### src/rtl/aud_pkg.sv
`default_nettype none
// +------------------------------------------------------------------------+
// | Module      : aud_pkg                                                  |
// | Description : Shared definitions for the audio player: default sample |
// |               and address widths, and the playback state encoding.     |
// | Revision    : 1.0 - initial release                                    |
// +------------------------------------------------------------------------+
package aud_pkg;

  localparam int c_DATA_W_DEF = 16;
  localparam int c_ADDR_W_DEF = 20;

  // Playback controller states.
  typedef enum logic [2:0] {
    ST_IDLE  = 3'd0,
    ST_FETCH = 3'd1,
    ST_HOLD  = 3'd2,
    ST_SEND  = 3'd3,
    ST_PAUSE = 3'd4
  } state_t;

endpackage
`default_nettype wire

### src/rtl/aud_player_if.sv
`default_nettype none
// +------------------------------------------------------------------------+
// | Module      : aud_player_if                                            |
// | Description : Control, SRAM and codec signals of the audio player.     |
// |   i_daclrck   codec LR clock (high = right half)                       |
// |   i_start     start from idle / resume from pause                      |
// |   i_pause     request pause                                            |
// |   i_stop      abort playback                                           |
// |   i_end_addr  address of the last sample                               |
// |   i_sram_data sample at o_address (combinational SRAM read)            |
// |   o_address   SRAM read address                                        |
// |   o_aud_dacdat serial DAC data, MSB first                              |
// |   o_playing   high outside IDLE / PAUSE                                |
// |   o_done      one-cycle pulse after the last sample                    |
// |   Modports: slave = player side, master = controller/environment.      |
// | Revision    : 1.0 - initial release                                    |
// +------------------------------------------------------------------------+
interface aud_player_if #(
  parameter int DATA_W = aud_pkg::c_DATA_W_DEF,
  parameter int ADDR_W = aud_pkg::c_ADDR_W_DEF
) ();

  logic              i_daclrck;
  logic              i_start;
  logic              i_pause;
  logic              i_stop;
  logic [ADDR_W-1:0] i_end_addr;
  logic [DATA_W-1:0] i_sram_data;
  logic [ADDR_W-1:0] o_address;
  logic              o_aud_dacdat;
  logic              o_playing;
  logic              o_done;

  modport slave (
    input  i_daclrck, i_start, i_pause, i_stop, i_end_addr, i_sram_data,
    output o_address, o_aud_dacdat, o_playing, o_done
  );

  modport master (
    output i_daclrck, i_start, i_pause, i_stop, i_end_addr, i_sram_data,
    input  o_address, o_aud_dacdat, o_playing, o_done
  );

endinterface
`default_nettype wire

### src/rtl/aud_serializer.sv
`default_nettype none
// +------------------------------------------------------------------------+
// | Module      : aud_serializer                                           |
// | Description : Sample holding register and MSB-first bit shifter.       |
// |   i_clk/i_rst_n  bit clock, async active-low reset                     |
// |   i_clear        force line to 0 and abandon the current word          |
// |   i_latch        capture i_data (left-half start)                       |
// |   i_load         start shifting the held sample (right-half start)      |
// |   i_shift        advance one bit; drives 0 once all bits are out        |
// |   o_dat          registered serial data                                 |
// |   o_last         bit 0 is on the line / nothing left to shift           |
// |   Macro AUD_PLAYER_STEREO_EN: latch also starts a left-half copy.      |
// | Revision    : 1.0 - initial release                                    |
// +------------------------------------------------------------------------+
module aud_serializer
  import aud_pkg::*;
#(
  parameter int DATA_W = c_DATA_W_DEF
) (
  input  wire              i_clk,
  input  wire              i_rst_n,
  input  wire              i_clear,
  input  wire              i_latch,
  input  wire [DATA_W-1:0] i_data,
  input  wire              i_load,
  input  wire              i_shift,
  output logic             o_dat,
  output logic             o_last
);

  localparam int                 c_CNT_W   = (DATA_W > 2) ? $clog2(DATA_W) : 1;
  localparam logic [c_CNT_W-1:0] c_CNT_TOP = c_CNT_W'(DATA_W - 2);

  logic [DATA_W-1:0]  r_sample;
  logic [c_CNT_W-1:0] r_cnt;
  logic               r_dat;
  logic               r_last;

  assign o_dat  = r_dat;
  assign o_last = r_last;

  always_ff @(posedge i_clk or negedge i_rst_n) begin
    if (!i_rst_n) begin
      r_sample <= '0;
      r_cnt    <= '0;
      r_dat    <= 1'b0;
      r_last   <= 1'b1;
    end else if (i_clear) begin
      r_dat  <= 1'b0;
      r_last <= 1'b1;
    end else if (i_latch) begin
      r_sample <= i_data;
`ifdef AUD_PLAYER_STEREO_EN
      // MSB comes straight from the SRAM bus so the left half starts on the edge.
      r_dat  <= i_data[DATA_W-1];
      r_cnt  <= c_CNT_TOP;
      r_last <= 1'b0;
`else
      r_dat  <= 1'b0;
      r_last <= 1'b1;
`endif
    end else if (i_load) begin
      r_dat  <= r_sample[DATA_W-1];
      r_cnt  <= c_CNT_TOP;
      r_last <= 1'b0;
    end else if (i_shift) begin
      if (r_last) begin
        r_dat <= 1'b0;
      end else begin
        r_dat  <= r_sample[r_cnt];
        r_last <= (r_cnt == '0);
        if (r_cnt != '0) begin
          r_cnt <= r_cnt - 1'b1;
        end
      end
    end
  end

endmodule
`default_nettype wire

### src/rtl/aud_player.sv
`default_nettype none
// +------------------------------------------------------------------------+
// | Module      : aud_player                                               |
// | Description : Plays samples from SRAM addresses 0..i_end_addr to a DAC |
// |               codec, one sample per LR-clock period (right channel).   |
// |   i_bclk   bit clock, sole clock                                       |
// |   i_rst_n  asynchronous active-low reset                               |
// |   bus      aud_player_if.slave (control, SRAM, codec data, status)     |
// |   Macro AUD_PLAYER_STEREO_EN: sample is also sent in the left half.    |
// | Revision    : 1.0 - initial release                                    |
// +------------------------------------------------------------------------+
module aud_player
  import aud_pkg::*;
#(
  parameter int DATA_W = c_DATA_W_DEF,
  parameter int ADDR_W = c_ADDR_W_DEF
) (
  input  wire         i_bclk,
  input  wire         i_rst_n,
  aud_player_if.slave bus
);

  state_t            r_state;
  logic              r_lrc_d;
  logic              r_pause_pend;
  logic [ADDR_W-1:0] r_address;
  logic              r_playing;
  logic              r_done;

  logic w_fall;
  logic w_rise;
  logic w_clear;
  logic w_latch;
  logic w_load;
  logic w_shift;
  logic w_last;
  logic w_ser_dat;

  assign w_fall = r_lrc_d & ~bus.i_daclrck;
  assign w_rise = ~r_lrc_d & bus.i_daclrck;

  assign bus.o_address    = r_address;
  assign bus.o_playing    = r_playing;
  assign bus.o_done       = r_done;
  assign bus.o_aud_dacdat = w_ser_dat;

  // Serializer control mirrors the transition priorities of the FSM below.
  always_comb begin
    w_clear = 1'b0;
    w_latch = 1'b0;
    w_load  = 1'b0;
    w_shift = 1'b0;
    case (r_state)
      ST_FETCH: begin
        if (bus.i_stop || bus.i_pause) w_clear = 1'b1;
        else                           w_latch = w_fall;
      end
      ST_HOLD: begin
        if (bus.i_stop || bus.i_pause) w_clear = 1'b1;
        else if (w_rise)               w_load  = 1'b1;
        else                           w_shift = 1'b1;
      end
      ST_SEND: begin
        if (bus.i_stop) w_clear = 1'b1;
        else            w_shift = 1'b1;
      end
      default: w_clear = 1'b1;
    endcase
  end

  aud_serializer #(
    .DATA_W (DATA_W)
  ) u_serializer (
    .i_clk   (i_bclk),
    .i_rst_n (i_rst_n),
    .i_clear (w_clear),
    .i_latch (w_latch),
    .i_data  (bus.i_sram_data),
    .i_load  (w_load),
    .i_shift (w_shift),
    .o_dat   (w_ser_dat),
    .o_last  (w_last)
  );

  always_ff @(posedge i_bclk or negedge i_rst_n) begin
    if (!i_rst_n) begin
      r_state      <= ST_IDLE;
      r_lrc_d      <= 1'b0;
      r_pause_pend <= 1'b0;
      r_address    <= '0;
      r_playing    <= 1'b0;
      r_done       <= 1'b0;
    end else begin
      r_lrc_d <= bus.i_daclrck;
      r_done  <= 1'b0;
      case (r_state)
        ST_IDLE: begin
          if (bus.i_start) begin
            r_state      <= ST_FETCH;
            r_address    <= '0;
            r_playing    <= 1'b1;
            r_pause_pend <= 1'b0;
          end
        end
        ST_FETCH, ST_HOLD: begin
          if (bus.i_stop) begin
            r_state   <= ST_IDLE;
            r_address <= '0;
            r_playing <= 1'b0;
          end else if (bus.i_pause) begin
            r_state   <= ST_PAUSE;
            r_playing <= 1'b0;
          end else if (r_state == ST_FETCH && w_fall) begin
            r_state <= ST_HOLD;
          end else if (r_state == ST_HOLD && w_rise) begin
            r_state <= ST_SEND;
          end
        end
        ST_SEND: begin
          if (bus.i_stop) begin
            r_state      <= ST_IDLE;
            r_address    <= '0;
            r_playing    <= 1'b0;
            r_pause_pend <= 1'b0;
          end else begin
            if (bus.i_pause) r_pause_pend <= 1'b1;
            if (w_last) begin
              // '>=' keeps the address from running past a lowered end address.
              if (r_address >= bus.i_end_addr) begin
                r_state   <= ST_IDLE;
                r_address <= '0;
                r_playing <= 1'b0;
                r_done    <= 1'b1;
              end else begin
                r_address <= r_address + ADDR_W'(1);
                if (r_pause_pend || bus.i_pause) begin
                  r_state   <= ST_PAUSE;
                  r_playing <= 1'b0;
                end else begin
                  r_state <= ST_FETCH;
                end
              end
              r_pause_pend <= 1'b0;
            end
          end
        end
        ST_PAUSE: begin
          if (bus.i_stop) begin
            r_state   <= ST_IDLE;
            r_address <= '0;
          end else if (bus.i_start) begin
            r_state   <= ST_FETCH;
            r_playing <= 1'b1;
          end
        end
        default: begin
          r_state   <= ST_IDLE;
          r_address <= '0;
          r_playing <= 1'b0;
        end
      endcase
    end
  end

endmodule
`default_nettype wire

### src/flat_wrapper.sv
// flat-port wrapper written by rule: the top's interface ports become plain ports
module aud_player_flat import aud_pkg::*;
#(
  parameter int DATA_W = c_DATA_W_DEF,
  parameter int ADDR_W = c_ADDR_W_DEF
)
  (i_bclk, i_rst_n, bus_i_daclrck, bus_i_start, bus_i_pause, bus_i_stop, bus_i_end_addr, bus_i_sram_data, bus_o_address, bus_o_aud_dacdat, bus_o_playing, bus_o_done);
  aud_player_if #(.DATA_W(DATA_W), .ADDR_W(ADDR_W)) bus_i ();
  input  wire i_bclk;
  input  wire i_rst_n;
  input wire logic [$bits(bus_i.i_daclrck)-1:0] bus_i_daclrck;
  input wire logic [$bits(bus_i.i_start)-1:0] bus_i_start;
  input wire logic [$bits(bus_i.i_pause)-1:0] bus_i_pause;
  input wire logic [$bits(bus_i.i_stop)-1:0] bus_i_stop;
  input wire logic [$bits(bus_i.i_end_addr)-1:0] bus_i_end_addr;
  input wire logic [$bits(bus_i.i_sram_data)-1:0] bus_i_sram_data;
  output wire logic [$bits(bus_i.o_address)-1:0] bus_o_address;
  output wire logic [$bits(bus_i.o_aud_dacdat)-1:0] bus_o_aud_dacdat;
  output wire logic [$bits(bus_i.o_playing)-1:0] bus_o_playing;
  output wire logic [$bits(bus_i.o_done)-1:0] bus_o_done;
  assign bus_i.i_daclrck = bus_i_daclrck;
  assign bus_i.i_start = bus_i_start;
  assign bus_i.i_pause = bus_i_pause;
  assign bus_i.i_stop = bus_i_stop;
  assign bus_i.i_end_addr = bus_i_end_addr;
  assign bus_i.i_sram_data = bus_i_sram_data;
  assign bus_o_address = bus_i.o_address;
  assign bus_o_aud_dacdat = bus_i.o_aud_dacdat;
  assign bus_o_playing = bus_i.o_playing;
  assign bus_o_done = bus_i.o_done;
  aud_player #(.DATA_W(DATA_W), .ADDR_W(ADDR_W)) u_core (.i_bclk(i_bclk), .i_rst_n(i_rst_n), .bus(bus_i));
endmodule
### config.mk
export PLATFORM = ihp-sg13g2
export DESIGN_NAME = aud_player_flat
export DESIGN_NICKNAME = d
export VERILOG_FILES = /design/src/rtl/aud_pkg.sv /design/src/rtl/aud_player_if.sv /design/src/rtl/aud_serializer.sv /design/src/rtl/aud_player.sv /design/src/flat_wrapper.sv
export SDC_FILE = /design/constraint.sdc
export NUM_CORES = 1
export LEC_CHECK = 0
export BUFFER_PORTS_ARGS = -buffer_cell sg13g2_buf_2
export CAP_MARGIN = 0
export CORE_MARGIN = 25
export CORE_UTILIZATION = 51
export CTS_CLUSTER_DIAMETER = 120
export CTS_CLUSTER_SIZE = 5
export DETAILED_ROUTE_END_ITERATION = 8
export GPL_TIMING_DRIVEN = 0
export HOLD_SLACK_MARGIN = 0.02
export PLACE_DENSITY_LB_ADDON = 0.08
export SLEW_MARGIN = 25
export SYNTH_ARGS = -nofsm -noshare
export SYNTH_HDL_FRONTEND = slang
export SYNTH_SLANG_ARGS = --single-unit
### constraint.sdc
create_clock -name i_bclk -period 1.46 [get_ports i_bclk]
set_clock_uncertainty 0.15 [all_clocks]
set_input_delay 0.292 -clock i_bclk [delete_from_list [all_inputs] [get_ports i_bclk]]
set_output_delay 0.292 -clock i_bclk [all_outputs]
set_load 0.02 [all_outputs]
-- Word level (Yosys, flattened, before mapping)
Index checks and enable logic that the tools add are counted.
- $lt $le $gt $ge: 2
- bitwise gates (word level): 6
- equality and inequality tests: 13
- muxes and demuxes: 63
- reduce and logical (&&, ||, !) cells: 19
- add/subtract/negate cells: 2
- operators by type and width (cell ; number):
    $mux W20 ; 5
    $pmux W20 S3 ; 1
    $mux W1 ; 37
    $mux W3 ; 10
    $add A20 B1 Y20 const B ; 1
    $ge A20 B20 Y1 ; 1
    $mux W4 ; 4
    $pmux W3 S4 ; 1
    $reduce_bool A4 Y1 ; 2
    $eq A3 B2 Y1 const B ; 2
    $ne A2 B2 Y1 const B ; 3
    $pmux W1 S2 ; 3
    $reduce_and A3 Y1 ; 2
    $reduce_bool A2 Y1 ; 3
    $lt A4 B5 Y1 const B ; 1
    $ne A5 B1 Y1 const B ; 1
    $reduce_and A5 Y1 ; 1
    $bmux W1 S4 ; 1
    $logic_not A4 Y1 ; 1
    $ne A4 B2 Y1 const B ; 1
    $ne A4 B4 Y1 const B ; 1
    $not A1 Y1 ; 4
    $pmux W1 S4 ; 1
    $reduce_and A2 Y1 ; 2
    other kinds (13) ; 16
- flip-flop bits (word level): 49
- word-level logic and storage cells: 115
- input bits: 42

-- Longest topological paths before layout
Gate-level depths: netlist of the first run.
- word-level depth: 9
- mapped depth: 10

-- Hierarchy
Synthesis of the first run repeated with hierarchy kept, for this count alone.
- cells, all modules: 346
- area, all modules: 5546.0 um2
- by module, submodules not included (module ; times used ; cells each ; area an instance (um2) ; sequential area each (um2)):
    aud_player ; 1 ; 259 ; 3544.9 ; 1322.7
    aud_serializer ; 1 ; 87 ; 2001.1 ; 1077.8

-- Least setup slack after synthesis of the first run
OpenSTA, ideal clock, no wires.
- kind: reg2reg
- start point: register u_core.r_address[0] (netlist: u_core.bus.o_address[0])
- end point: register u_core.r_address[13] (netlist: u_core.bus.o_address[13])
- arrival: 1.332 ns
- required time: 1.190 ns
- clock period less this slack: 1.602 ns
- cell stages (with the launch flop): 8
- slack: -0.142 ns
- setup time: 0.120 ns
- cells stage by stage: dfrbpq_1 > and4_2 > nand3_1 > or3_1 > nor4_2 > nand4_1 > xor2_1 > nor2_2
- cells in the longest elaborated chain, start to end: 5
- elaborated cells between the ends (all ways): 6
- those cells by class: 1 x add/sub; 1 x order compare; 4 x mux
- ends and longest elaborated chain (what ; line ; RTL):
    start: declaration ; aud_player.sv:26 ; logic [ADDR_W-1:0] r_address;
    start signal: assignment ; aud_player.sv:135 ; r_address <= r_address + ADDR_W'(1);
    $add A20 B1 Y20 or $ge A20 B20 Y1 (tied branches) ; aud_player.sv:135, aud_player.sv:129 ;
    $mux W20 (*) ; aud_player.sv:129 ; if (r_address >= bus.i_end_addr) begin
    $mux W20 (*) ; aud_player.sv:127 ; if (w_last) begin
    $mux W20 (*) ; aud_player.sv:120 ; if (bus.i_stop) begin
    $pmux W20 S3 (*) ; aud_player.sv:96 ; case (r_state)
Every way passes the cells marked *; elsewhere a longest branch is shown, timed or not. The select of a mux whose other input is x is not followed.
A chain may end at the register's enable or synchronous reset.

-- Worst setup path in the final report of the first run
- start point: register u_core.r_state[0]
- end point: register u_core.r_address[9] (netlist: u_core.bus.o_address[9])
- cells in the longest elaborated chain, start to end: 4
- elaborated cells between the ends (all ways): 11
- those cells by class: 7 x eq/ne; 1 x mux; 3 x reduce/logical
- ends and longest elaborated chain (what ; line ; RTL):
    start: declaration ; aud_player.sv:23 ; state_t r_state;
    start signal: assignment ; aud_player.sv:87 ; r_state <= ST_IDLE;
    start signal: assignment ; aud_player.sv:99 ; r_state <= ST_FETCH;
    start signal: assignment ; aud_player.sv:107 ; r_state <= ST_IDLE;
    $eq A3 B3 Y1, or another cell as far along ; aud_player.sv:96 ;
    $reduce_or A3 Y1 (no source line) ; - ;
    $ne A2 B1 Y1 (no source line) ; - ;
    $reduce_and A3 Y1 (no source line) ; - ;
Several ways; a longest one is shown, not always the timed one.

==> results.tsv, run 1 <==
metric	value	unit
overflow	0	
synth_area_leaders	dfrbpq_1 45%, mux2_1 5.8%, mux4_1 3.6%, nand3_1 3.4%, nor2_1 3.4%	
synth.area.mux_share	9.34	%
synth-simple-area-share	27.1	%
synth-compound-area-share	9.74	%
syn_nets	368	
slew_headroom	88.1	%
vias	2960	
dr.pass1.iters	4	
cp.arrival	1.59	ns
slew_violations	0	
drc_errors	0	
pre_cts_ws	-0.553	ns
cts_htree_levels	3	
core_area	10000	um2
final_common_cell	buf_2	
start_kind	flop	
clockBufferDepth	2	
fin_ws	-0.158	ns
insertion_delay	0.23	ns
max_freq	0.618	GHz
gp_congestion	0.512	
start_util	53.4	%
finalPower	3.82	mW
ios	65	
yosysUniqueCellTypes	33	
dr_wl_metal3	5450	um
fin_nets	523	
yosysTopAreaCellShare	44.9	%
taps	0	
cts-root-buf	buf_4	
ant_nets	0	
timing.final.crit_share	111	%
yosys.area.top_type	dfrbpq_1	
powerDensity	532	nW/um2
p_leak	227	nW
fin_tns_setup	-2.51	ns
post-dp-hpwl	8730	um
combPwrFrac	26.6	%
antenna_found_initial	0	
route.top_layer_used	Metal4	
avgSynthCellArea	16.4	um2
critPathKind	reg2reg	
area_growth	34.4	%
wl_metal4	434	um
synth.cell_area	5340	um2
num_rows	26	
critical_path_peak_fanout	6	
maxCapViolCount	0	
grt_pass1_vias	2856	
status	finished, violations left	
synthCells	326	
endpoint_kind	flop	
port_buffers	63	
synth-main-ff-cell	dfrbpq_1	
fp.dieH	152	um
grt_usage	7.01	%
clock-sinks	49	
final_cell_mix	79 x buf_2, 61 x buf_1, 36 x dfrbpq_1	
wl_per_cell	26.1	um
yosys_warnings	1	
clkPwrFrac	14.5	%
metal2_length	6810	um
fp.dieW	152	um
dieArea	23200	um2
diodes	0	
drive_above_1_share	31.3	%
ir_worst_vdd	5.96	mV
drtIter0Drc	210	
synth_xor_area_share	4.35	%
seq_power_share	58.9	%
grt_pass1_wl	18800	um
synth_comb_area_leader	simple AND/OR/NAND/NOR gates	
drv_fanout	0	
rsz0062_at_grt	yes	
worstPathRequired	1.44	ns
clkTransAtPathRegs	0.05	ns
finalHoldViolations	0	
p_switching	0.864	mW
routed_wirelength	12700	um
cts_tree	done	
switching_share	22.6	%
grt_max_degree	9	
ys_ff_latch	49	
vias_per_cell	6.09	
yosysSeqAreaShare	44.9	%
numCtsBuffers	9	
setup-violations-final	24	
worst_slew_pin_slew	0.298	ns
hold_path_class	in2reg	
violations	setup timing	
min_period	1.62	ns
p_int	2.95	mW
cells in the mapped netlist, drive strengths merged, types with 7 or more instances:
cell type,number
dfrbpq,49
nor2,26
inv,22
nand3,20
nand2,19
o21ai,19
a21oi,17
mux2,17
nand2b,16
buf,15
nor2b,14
nand4,12
nor4,9
xor2,9
nor3,8
a22oi,7
xnor2,7
per-layer routing:
metal / global-route usage, % / vias up
Metal1: - / 1515
Metal2: 18.3 / 1364
Metal3: 10.6 / 81
Metal4: 0 / 0
Metal5: 0 / -
flip-flops by register name, summed over array words and instances (netlist names):
register	cells
u_core.bus.o_address	20
u_core.u_serializer.r_sample	16
u_core.r_lrc_d	1
u_core.bus.o_playing	1
u_core.r_state	3
u_core.u_serializer.r_cnt	4
u_core.u_serializer.o_last	1
u_core.r_pause_pend	1
u_core.bus.o_done	1
u_core.u_serializer.o_dat	1
metrics by stage:
stage          area (um2)  util [%]  hold WS (ns)  std cells
2_1_floorplan        5390         -         0.141        326
3_3_place_gp         5960      59.6         0.151        389
3_5_place_dp         6100      61.0         0.153        408
4_1_cts              6810      68.1        0.0852        467
5_1_grt              7180      71.8        0.0732        486
6_report             7180      71.8        0.0972        486
cells by family after synthesis:
family / Yosys count
and+or+nand+nor: 151
AOI/OAI and AO/OA: 51
xor gates and xnor gates: 16
DFF: 49
buffers and inverters: 37
muxes: 22
final timing paths:
| path | from | end | slack [ns] | cells after the start |
|---|---|---|---|---|
| max | u_core.r_state[0] | u_core.bus.o_address[9] | -0.16 | 11 |
| min | bus_i_sram_data[14] | u_core.u_serializer.r_sample[14] | 0.1 | 2 |
| max in group asynchronous | i_rst_n | u_core.u_serializer.r_sample[8] | 0.31 | 4 |
| max reg2reg | u_core.r_state[0] | u_core.bus.o_address[9] | -0.16 | 11 |
| min reg2reg | u_core.bus.o_playing | u_core.bus.o_playing | 0.16 | 2 |
| min in group asynchronous | i_rst_n | u_core.r_pause_pend | 0.24 | 2 |
power groups by stage:
stage	sequential, mW	combinational, mW	clock [mW]
floorplan	2.25	0.565	0
global placement	2.27	0.734	0
detailed placement	2.28	0.776	0
CTS	2.25	0.925	0.563
global route	2.27	1.10	0.620
finish	2.25	1.01	0.553
cell type report:
cell class,instances,area [um2]
repair buffers,147,1490
multi-input cells,240,2800
clock inverters,7,38.1
clock buffers,9,131
inverters,22,127
plain buffers,12,171
flip-flops and latches,49,2420
fillers,455,2820
critical path: stages (launching register included):
cell and delay, ns:
dfrbpq_1 0.20, buf_2 0.10, buf_8 0.08, or2_1 0.09
a21oi_2 0.05, or3_1 0.19, buf_1 0.09, nor4_2 0.20
buf_2 0.14, buf_2 0.08, xnor2_1 0.10, nor2_2 0.04
timing repair:
action                                  4_1_cts  5_1_grt
hold buffers                                  1        0
endpoints found under the setup margin       42       42
gates resized for setup                      50       36
setup buffers                                45       23
pin swaps                                    32       42
endpoints found under the hold margin         1        0
(Power assumes the default switching activity.)
==> run 2, diff against run 1 <==
==> constraint.sdc (replaced) <==
create_clock -name i_bclk -period 1.46 [get_ports i_bclk]
set_clock_uncertainty 0.15 [all_clocks]
set_input_delay 0.292 -clock i_bclk [delete_from_list [all_inputs] [get_ports i_bclk]]
set_output_delay 0.292 -clock i_bclk [all_outputs]
set_load 0.05 [all_outputs]
==> run 2 against run 1 <==
  * The flow still finishes with violations (setup timing)
  * Power is 1.3% higher
  * Global-route usage about the same
  * Register-to-register slack got worse by 0.08 ns
==> results.tsv, run 2 (same netlist as run 1, synthesis figures left out) <==
metric	value	unit	change
worstPathRequired	1.42	ns	-0.02 ns
slew_headroom	89.2	%	+1.1 points
wl_per_cell	26.8	um	+2.6%
fin_tns_setup	-2.91	ns	-0.398 ns
cts_htree_levels	3		unchanged
cts_tree	done		
insertion_delay	0.23	ns	about the same
grt_pass1_wl	19000	um	+0.88%
max_freq	0.589	GHz	-4.8%
ir_worst_vdd	6.31	mV	+6.0%
drive_above_1_share	32.3	%	+1.1 points
seq_area	2430	um2	+0.30%
wl_metal4	691	um	+59%
taps	0		unchanged
num_rows	26		unchanged
maxCapViolCount	0		unchanged
dr.pass1.iters	4		unchanged
pre_cts_ws	-0.580	ns	-0.0267 ns
largest_register_ffs	20		unchanged
worstReg2RegStart	u_core.bus.o_address[0]		
multi_input_area	2800	um2	about the same
instances_no_fill	473		-2.7%
min_period	1.70	ns	+0.0810 ns
start_kind	flop		
dieArea	23200	um2	unchanged
fp.dieW	152	um	unchanged
overflow	0		unchanged
hold_path_class	in2reg		
powerDensity	546	nW/um2	+2.8%
clkTransAtPathRegs	0.05	ns	about the same
drv_fanout	0		unchanged
fin_ws	-0.239	ns	-0.0810 ns
grt_usage	7.03	%	+0.017 points
metal2_length	6580	um	-3.4%
violations	setup timing		
numCtsBuffers	9		unchanged
final_cell_mix	76 x buf_2, 52 x buf_1, 32 x dfrbpq_1		
fp.dieH	152	um	unchanged
placedCellCount	409		+0.25%
dr_wl_metal3	5400	um	-0.77%
p_leak	232	nW	+2.2%
port_buffers	63		unchanged
post-dp-hpwl	8710	um	-0.23%
hold_end	u_core.u_serializer.r_sample[3]		
grt_max_degree	9		unchanged
timing.rr.end	u_core.bus.o_address[18]		
clockBufferDepth	2		unchanged
finalPower	3.87	mW	+1.3%
cts-root-buf	buf_4		
slew_violations	0		unchanged
vias_per_cell	6.22		+2.1%
final_common_cell	buf_2		
final_area	7080	um2	-1.4%
post-route-util	70.8	%	-1.0 points
worstHoldStart	bus_i_sram_data[3]		
finalHoldViolations	0		unchanged
timing.final.crit_share	116	%	+5.5 points
hold_depth	2		unchanged
antenna_found_initial	0		unchanged
core_area	10000	um2	unchanged
reg2reg_slack	-0.24	ns	-0.08 ns
critical_path_peak_fanout	4		-2
routed_wirelength	12700	um	-0.15%
grt_pass1_vias	2865		+0.32%
setup-violations-final	24		unchanged
ant_nets	0		unchanged
fin_nets	510		-2.5%
worst_slew_pin_slew	0.271	ns	-0.0272 ns
gp_congestion	0.528		+3.0%
cp.arrival	1.66	ns	+0.07 ns
drtIter0Drc	248		+18%
area_growth	32.5	%	
clock-sinks	49		unchanged
endpoint_kind	flop		
fillerInstances	464		+2.0%
drc_errors	0		unchanged
vias	2941		-0.64%
start_util	53.4	%	unchanged
rsz0062_at_grt	yes		
critPathKind	reg2reg		
dpl_cell_area	6120	um2	+0.42%
hold_ws	0.100	ns	+0.00313 ns
ios	65		unchanged
diodes	0		unchanged
r2r_cells	8		-3
status	finished, violations left		
## run 2: what timing repair did
action                     in CTS  in global routing
pin swaps                      29                 33
hold buffers                    1                  0
gates cloned                    0                  0
setup buffers                  35                 19
gates resized for setup        49                 27
hold endpoints to repair        1                  0
setup endpoints to repair      42                 39
## run 2: cell type report
type / count / share of cell area, %
Buffer: 12 / 2.31
Multi-Input combinational cell: 240 / 39.6
Timing Repair Buffer: 134 / 19.6
Sequential cell: 49 / 34.4
Clock inverter: 7 / 0.538
Inverter: 22 / 1.74
Clock buffer: 9 / 1.85
## run 2: worst max-delay path by stage
stage | to | cells after the start | slack, ns | startpoint
2_1_floorplan | u_core.bus.o_address[13] | 7 | -0.14 | u_core.bus.o_address[0]
3_3_place_gp | u_core.bus.o_playing | 9 | -0.34 | bus_i_end_addr[19]
3_5_place_dp | u_core.u_serializer.r_sample[6] | 7 | -0.58 | bus_i_pause
4_1_cts | u_core.bus.o_address[11] | 8 | -0.08 | u_core.bus.o_address[3]
5_1_grt | u_core.bus.o_address[15] | 9 | -0.32 | u_core.bus.o_address[0]
6_report | u_core.bus.o_address[18] | 8 | -0.24 | u_core.bus.o_address[0]
## run 2: power breakdown
group	total [mW]	switching, mW	internal [mW]
registers	2.25	0.0969	2.15
clock network	0.546	0.304	0.242
logic	1.07	0.484	0.588
total	3.87	0.885	2.98
## run 2: layer usage
layer	vias to the layer above	share of wire (%)	global-route usage, %
Metal5	-	0	0
Metal4	0	5.5	0.0961
Metal3	112	43	10.7
Metal2	1338	52	18.2
Metal1	1491	-	-
## run 2: worst max-delay path, stage by stage (launching register included)
cell	delay [ns]
dfrbpq_2	0.20
and4_2	0.20
nand3_1	0.13
or3_1	0.19
buf_2	0.10
nor4_2	0.23
nand3_1	0.15
xnor2_1	0.11
nor2b_2	0.12
==> run 3, diff against run 2 <==
--- a/config.mk
+++ b/config.mk
@@ -5,10 +5,11 @@
 export SDC_FILE = /design/constraint.sdc
 export NUM_CORES = 1
 export LEC_CHECK = 0
+export ABC_AREA = 1
 export BUFFER_PORTS_ARGS = -buffer_cell sg13g2_buf_2
 export CAP_MARGIN = 0
 export CORE_MARGIN = 25
-export CORE_UTILIZATION = 51
+export CORE_UTILIZATION = 50
 export CTS_CLUSTER_DIAMETER = 120
 export CTS_CLUSTER_SIZE = 5
 export DETAILED_ROUTE_END_ITERATION = 8
==> run 3 against run 2 <==
  * The flow still finishes with violations (setup timing)
  * Register-to-register slack worse by 0.31 ns
  * Die area decreased by 2.0%
  * Global-route usage rose by 0.70 points
  * Largest cell class unchanged
  * Largest power group unchanged
==> results.tsv, run 3 <==
metric	value	unit	change
max_freq	0.497	GHz	-16%
synth-main-ff-cell	dfrbpq_1		
drive_above_1_share	29.2	%	-3.2 points
core_area	9860	um2	-1.4%
drv_fanout	0		unchanged
ys_ff_latch	49		unchanged
port_buffers	64		+1.6%
yosysSeqAreaShare	47.3	%	+2.3 points
fp.dieW	151	um	-1.0%
hold_ws	0.0839	ns	-0.0164 ns
final_cell_mix	108 x buf_1, 73 x buf_2, 54 x inv_1		
worstPathRequired	1.43	ns	about the same
antenna_found_initial	0		unchanged
grt_max_degree	9		unchanged
rsz0062_at_grt	yes		
worst_slew_pin_slew	0.277	ns	+0.00659 ns
yosys.area.top_type	dfrbpq_1		
wl_per_cell	22.3	um	-17%
fin_nets	599		+17%
num_rows	26		unchanged
pre_cts_ws	-0.720	ns	-0.141 ns
vias	3028		+3.0%
start_kind	flop		
yosysTopAreaCellShare	47.3	%	+2.3 points
fin_ws	-0.553	ns	-0.314 ns
cts_htree_levels	3		unchanged
endpoint_kind	flop		
hold_path_class	in2reg		
clockBufferDepth	2		unchanged
yosys_warnings	1		unchanged
maxCapViolCount	0		unchanged
routed_wirelength	12500	um	-1.0%
area_growth	40.1	%	
start_util	51.5	%	-1.9 points
synth-simple-area-share	30.4	%	+3.3 points
dr.pass1.iters	4		unchanged
min_period	2.01	ns	+0.314 ns
vias_per_cell	5.39		-13%
setup-violations-final	24		unchanged
ios	65		unchanged
powerDensity	522	nW/um2	-4.5%
timing.final.crit_share	138	%	+21 points
grt_pass1_wl	19600	um	+3.5%
cts-root-buf	buf_4		
synthMostInstantiatedCell	nand2_1		
drtIter0Drc	233		-6.0%
dieArea	22700	um2	-2.0%
grt_pass1_vias	3159		+10%
avgSynthCellArea	14.1	um2	-14%
gp_congestion	0.497		-5.8%
clock-sinks	49		unchanged
status	finished, violations left		
largest_register_ffs	20		unchanged
wl_metal4	521	um	-25%
slew_headroom	88.9	%	-0.26 points
synth.cell_area	5080	um2	-4.9%
diodes	0		unchanged
cp.arrival	1.98	ns	+0.32 ns
yosysUniqueCellTypes	25		-24%
clkTransAtPathRegs	0.05	ns	about the same
critPathKind	reg2reg		
slew_violations	0		unchanged
cts_tree	done		
fillerInstances	509		+9.7%
dr_wl_metal3	5190	um	-3.9%
drc_errors	0		unchanged
syn_nets	402		+9.2%
synth_comb_area_leader	simple AND/OR/NAND/NOR gates		
synth_area_leaders	dfrbpq_1 47%, nand2_1 10%, inv_1 6.1%, mux2_1 5.7%, nor2_1 5.1%		
synth_xor_area_share	1.43	%	-2.9 points
numCtsBuffers	9		unchanged
synth-compound-area-share	8.17	%	-1.6 points
insertion_delay	0.24	ns	about the same
metal2_length	6830	um	+3.8%
taps	0		unchanged
finalHoldViolations	0		unchanged
grt_usage	7.73	%	+0.70 points
ant_nets	0		unchanged
violations	setup timing		
yosys-top-cells-count	72 x nand2_1, 57 x inv_1, 49 x dfrbpq_1, 36 x nor2_1, 20 x a21oi_1		
p_leak	209	nW	-10%
overflow	0		unchanged
fp.dieH	151	um	-1.0%
post-dp-hpwl	8390	um	-3.7%
synthCells	360		+10%
synth.area.mux_share	5.71	%	-3.6 points
critical_path_peak_fanout	3		-1
final_common_cell	buf_1		
ir_worst_vdd	11.9	mV	+89%
run 3: logic make-up (layout without fill, tap and decap cells):
logic type      count (synthesis)  in the layout
mux                            16             16
compound gates                 43             43
simple gates                  184            184
xor+xnor                        5              5
buf+inv                        63            265
flops                          49             49
run 3: power by group:
part	switching, mW	internal, mW
clock network	0.316	0.242
registers	0.0983	2.14
logic	0.480	0.434
run 3: final cells by class:
cell class | instances | area (um2) | area share (%)
multi-input combinational | 248 | 2510 | 35.3
sequential | 49 | 2420 | 34.0
clock inverter | 7 | 38.1 | 0.535
timing repair buffer | 187 | 1630 | 22.8
clock buffer | 9 | 131 | 1.84
inverter | 59 | 357 | 5.02
buffer | 3 | 38.1 | 0.535
run 3: worst paths after layout:
| path | cells past startpoint | slack, ns | to | from |
|---|---|---|---|---|
| setup / recovery | 15 | -0.55 | u_core.bus.o_address[17] | u_core.bus.o_address[0] |
| hold / removal | 3 | 0.08 | u_core.u_serializer.r_sample[15] | bus_i_sram_data[15] |
| setup reg to reg | 15 | -0.55 | u_core.bus.o_address[17] | u_core.bus.o_address[0] |
| hold reg to reg | 2 | 0.16 | u_core.bus.o_playing | u_core.bus.o_playing |
| max in group asynchronous | 3 | 0.51 | u_core.u_serializer.o_last | i_rst_n |
| min in group asynchronous | 2 | 0.32 | u_core.bus.o_address[6] | i_rst_n |
run 3: repair_timing:
item / 4_1_cts / 5_1_grt
endpoints found under the hold margin: 1 / 0
setup buffers: 108 / 36
endpoints found under the setup margin: 36 / 31
gates resized for setup: 34 / 54
pin swaps: 14 / 18
gates cloned: 0 / 0
hold buffers: 1 / 0
run 3: critical path: stages (launching register included):
cell and delay [ns]:
dfrbpq_2 0.21, nand3_1 0.13, nor2_2 0.08, buf_1 0.10, nand2_2 0.06, nor2_2 0.06
nand3_1 0.13, nor2_2 0.11, buf_1 0.09, nand3_1 0.10, nand2b_1 0.13, nor2_2 0.08
nand4_1 0.16, nand3b_1 0.16, nand2_1 0.05, and3_1 0.10
run 3: metrics by stage:
step | TNS [ns] | cells | instance area [um2] | util, % | total power [mW]
finish | -9.05 | 562 | 7120 | 72.2 | 3.71
detailed placement | -12.89 | 435 | 5780 | 58.6 | 2.92
global placement | -11.07 | 424 | 5700 | 57.8 | 2.88
CTS | -8.94 | 558 | 6900 | 69.9 | 3.64
global route | -12.97 | 562 | 7120 | 72.2 | 3.88
floorplan | -3.52 | 360 | 5120 | - | 2.69
run 3: per-layer routing:
| metal | part of all wire, % | vias up | GRT usage (%) |
|---|---|---|---|
| Metal2 | 54 | 1348 | 20.3 |
| Metal5 | 0 | - | 0 |
| Metal3 | 41 | 83 | 11.3 |
| Metal1 | - | 1597 | - |
| Metal4 | 4.2 | 0 | 0.392 |
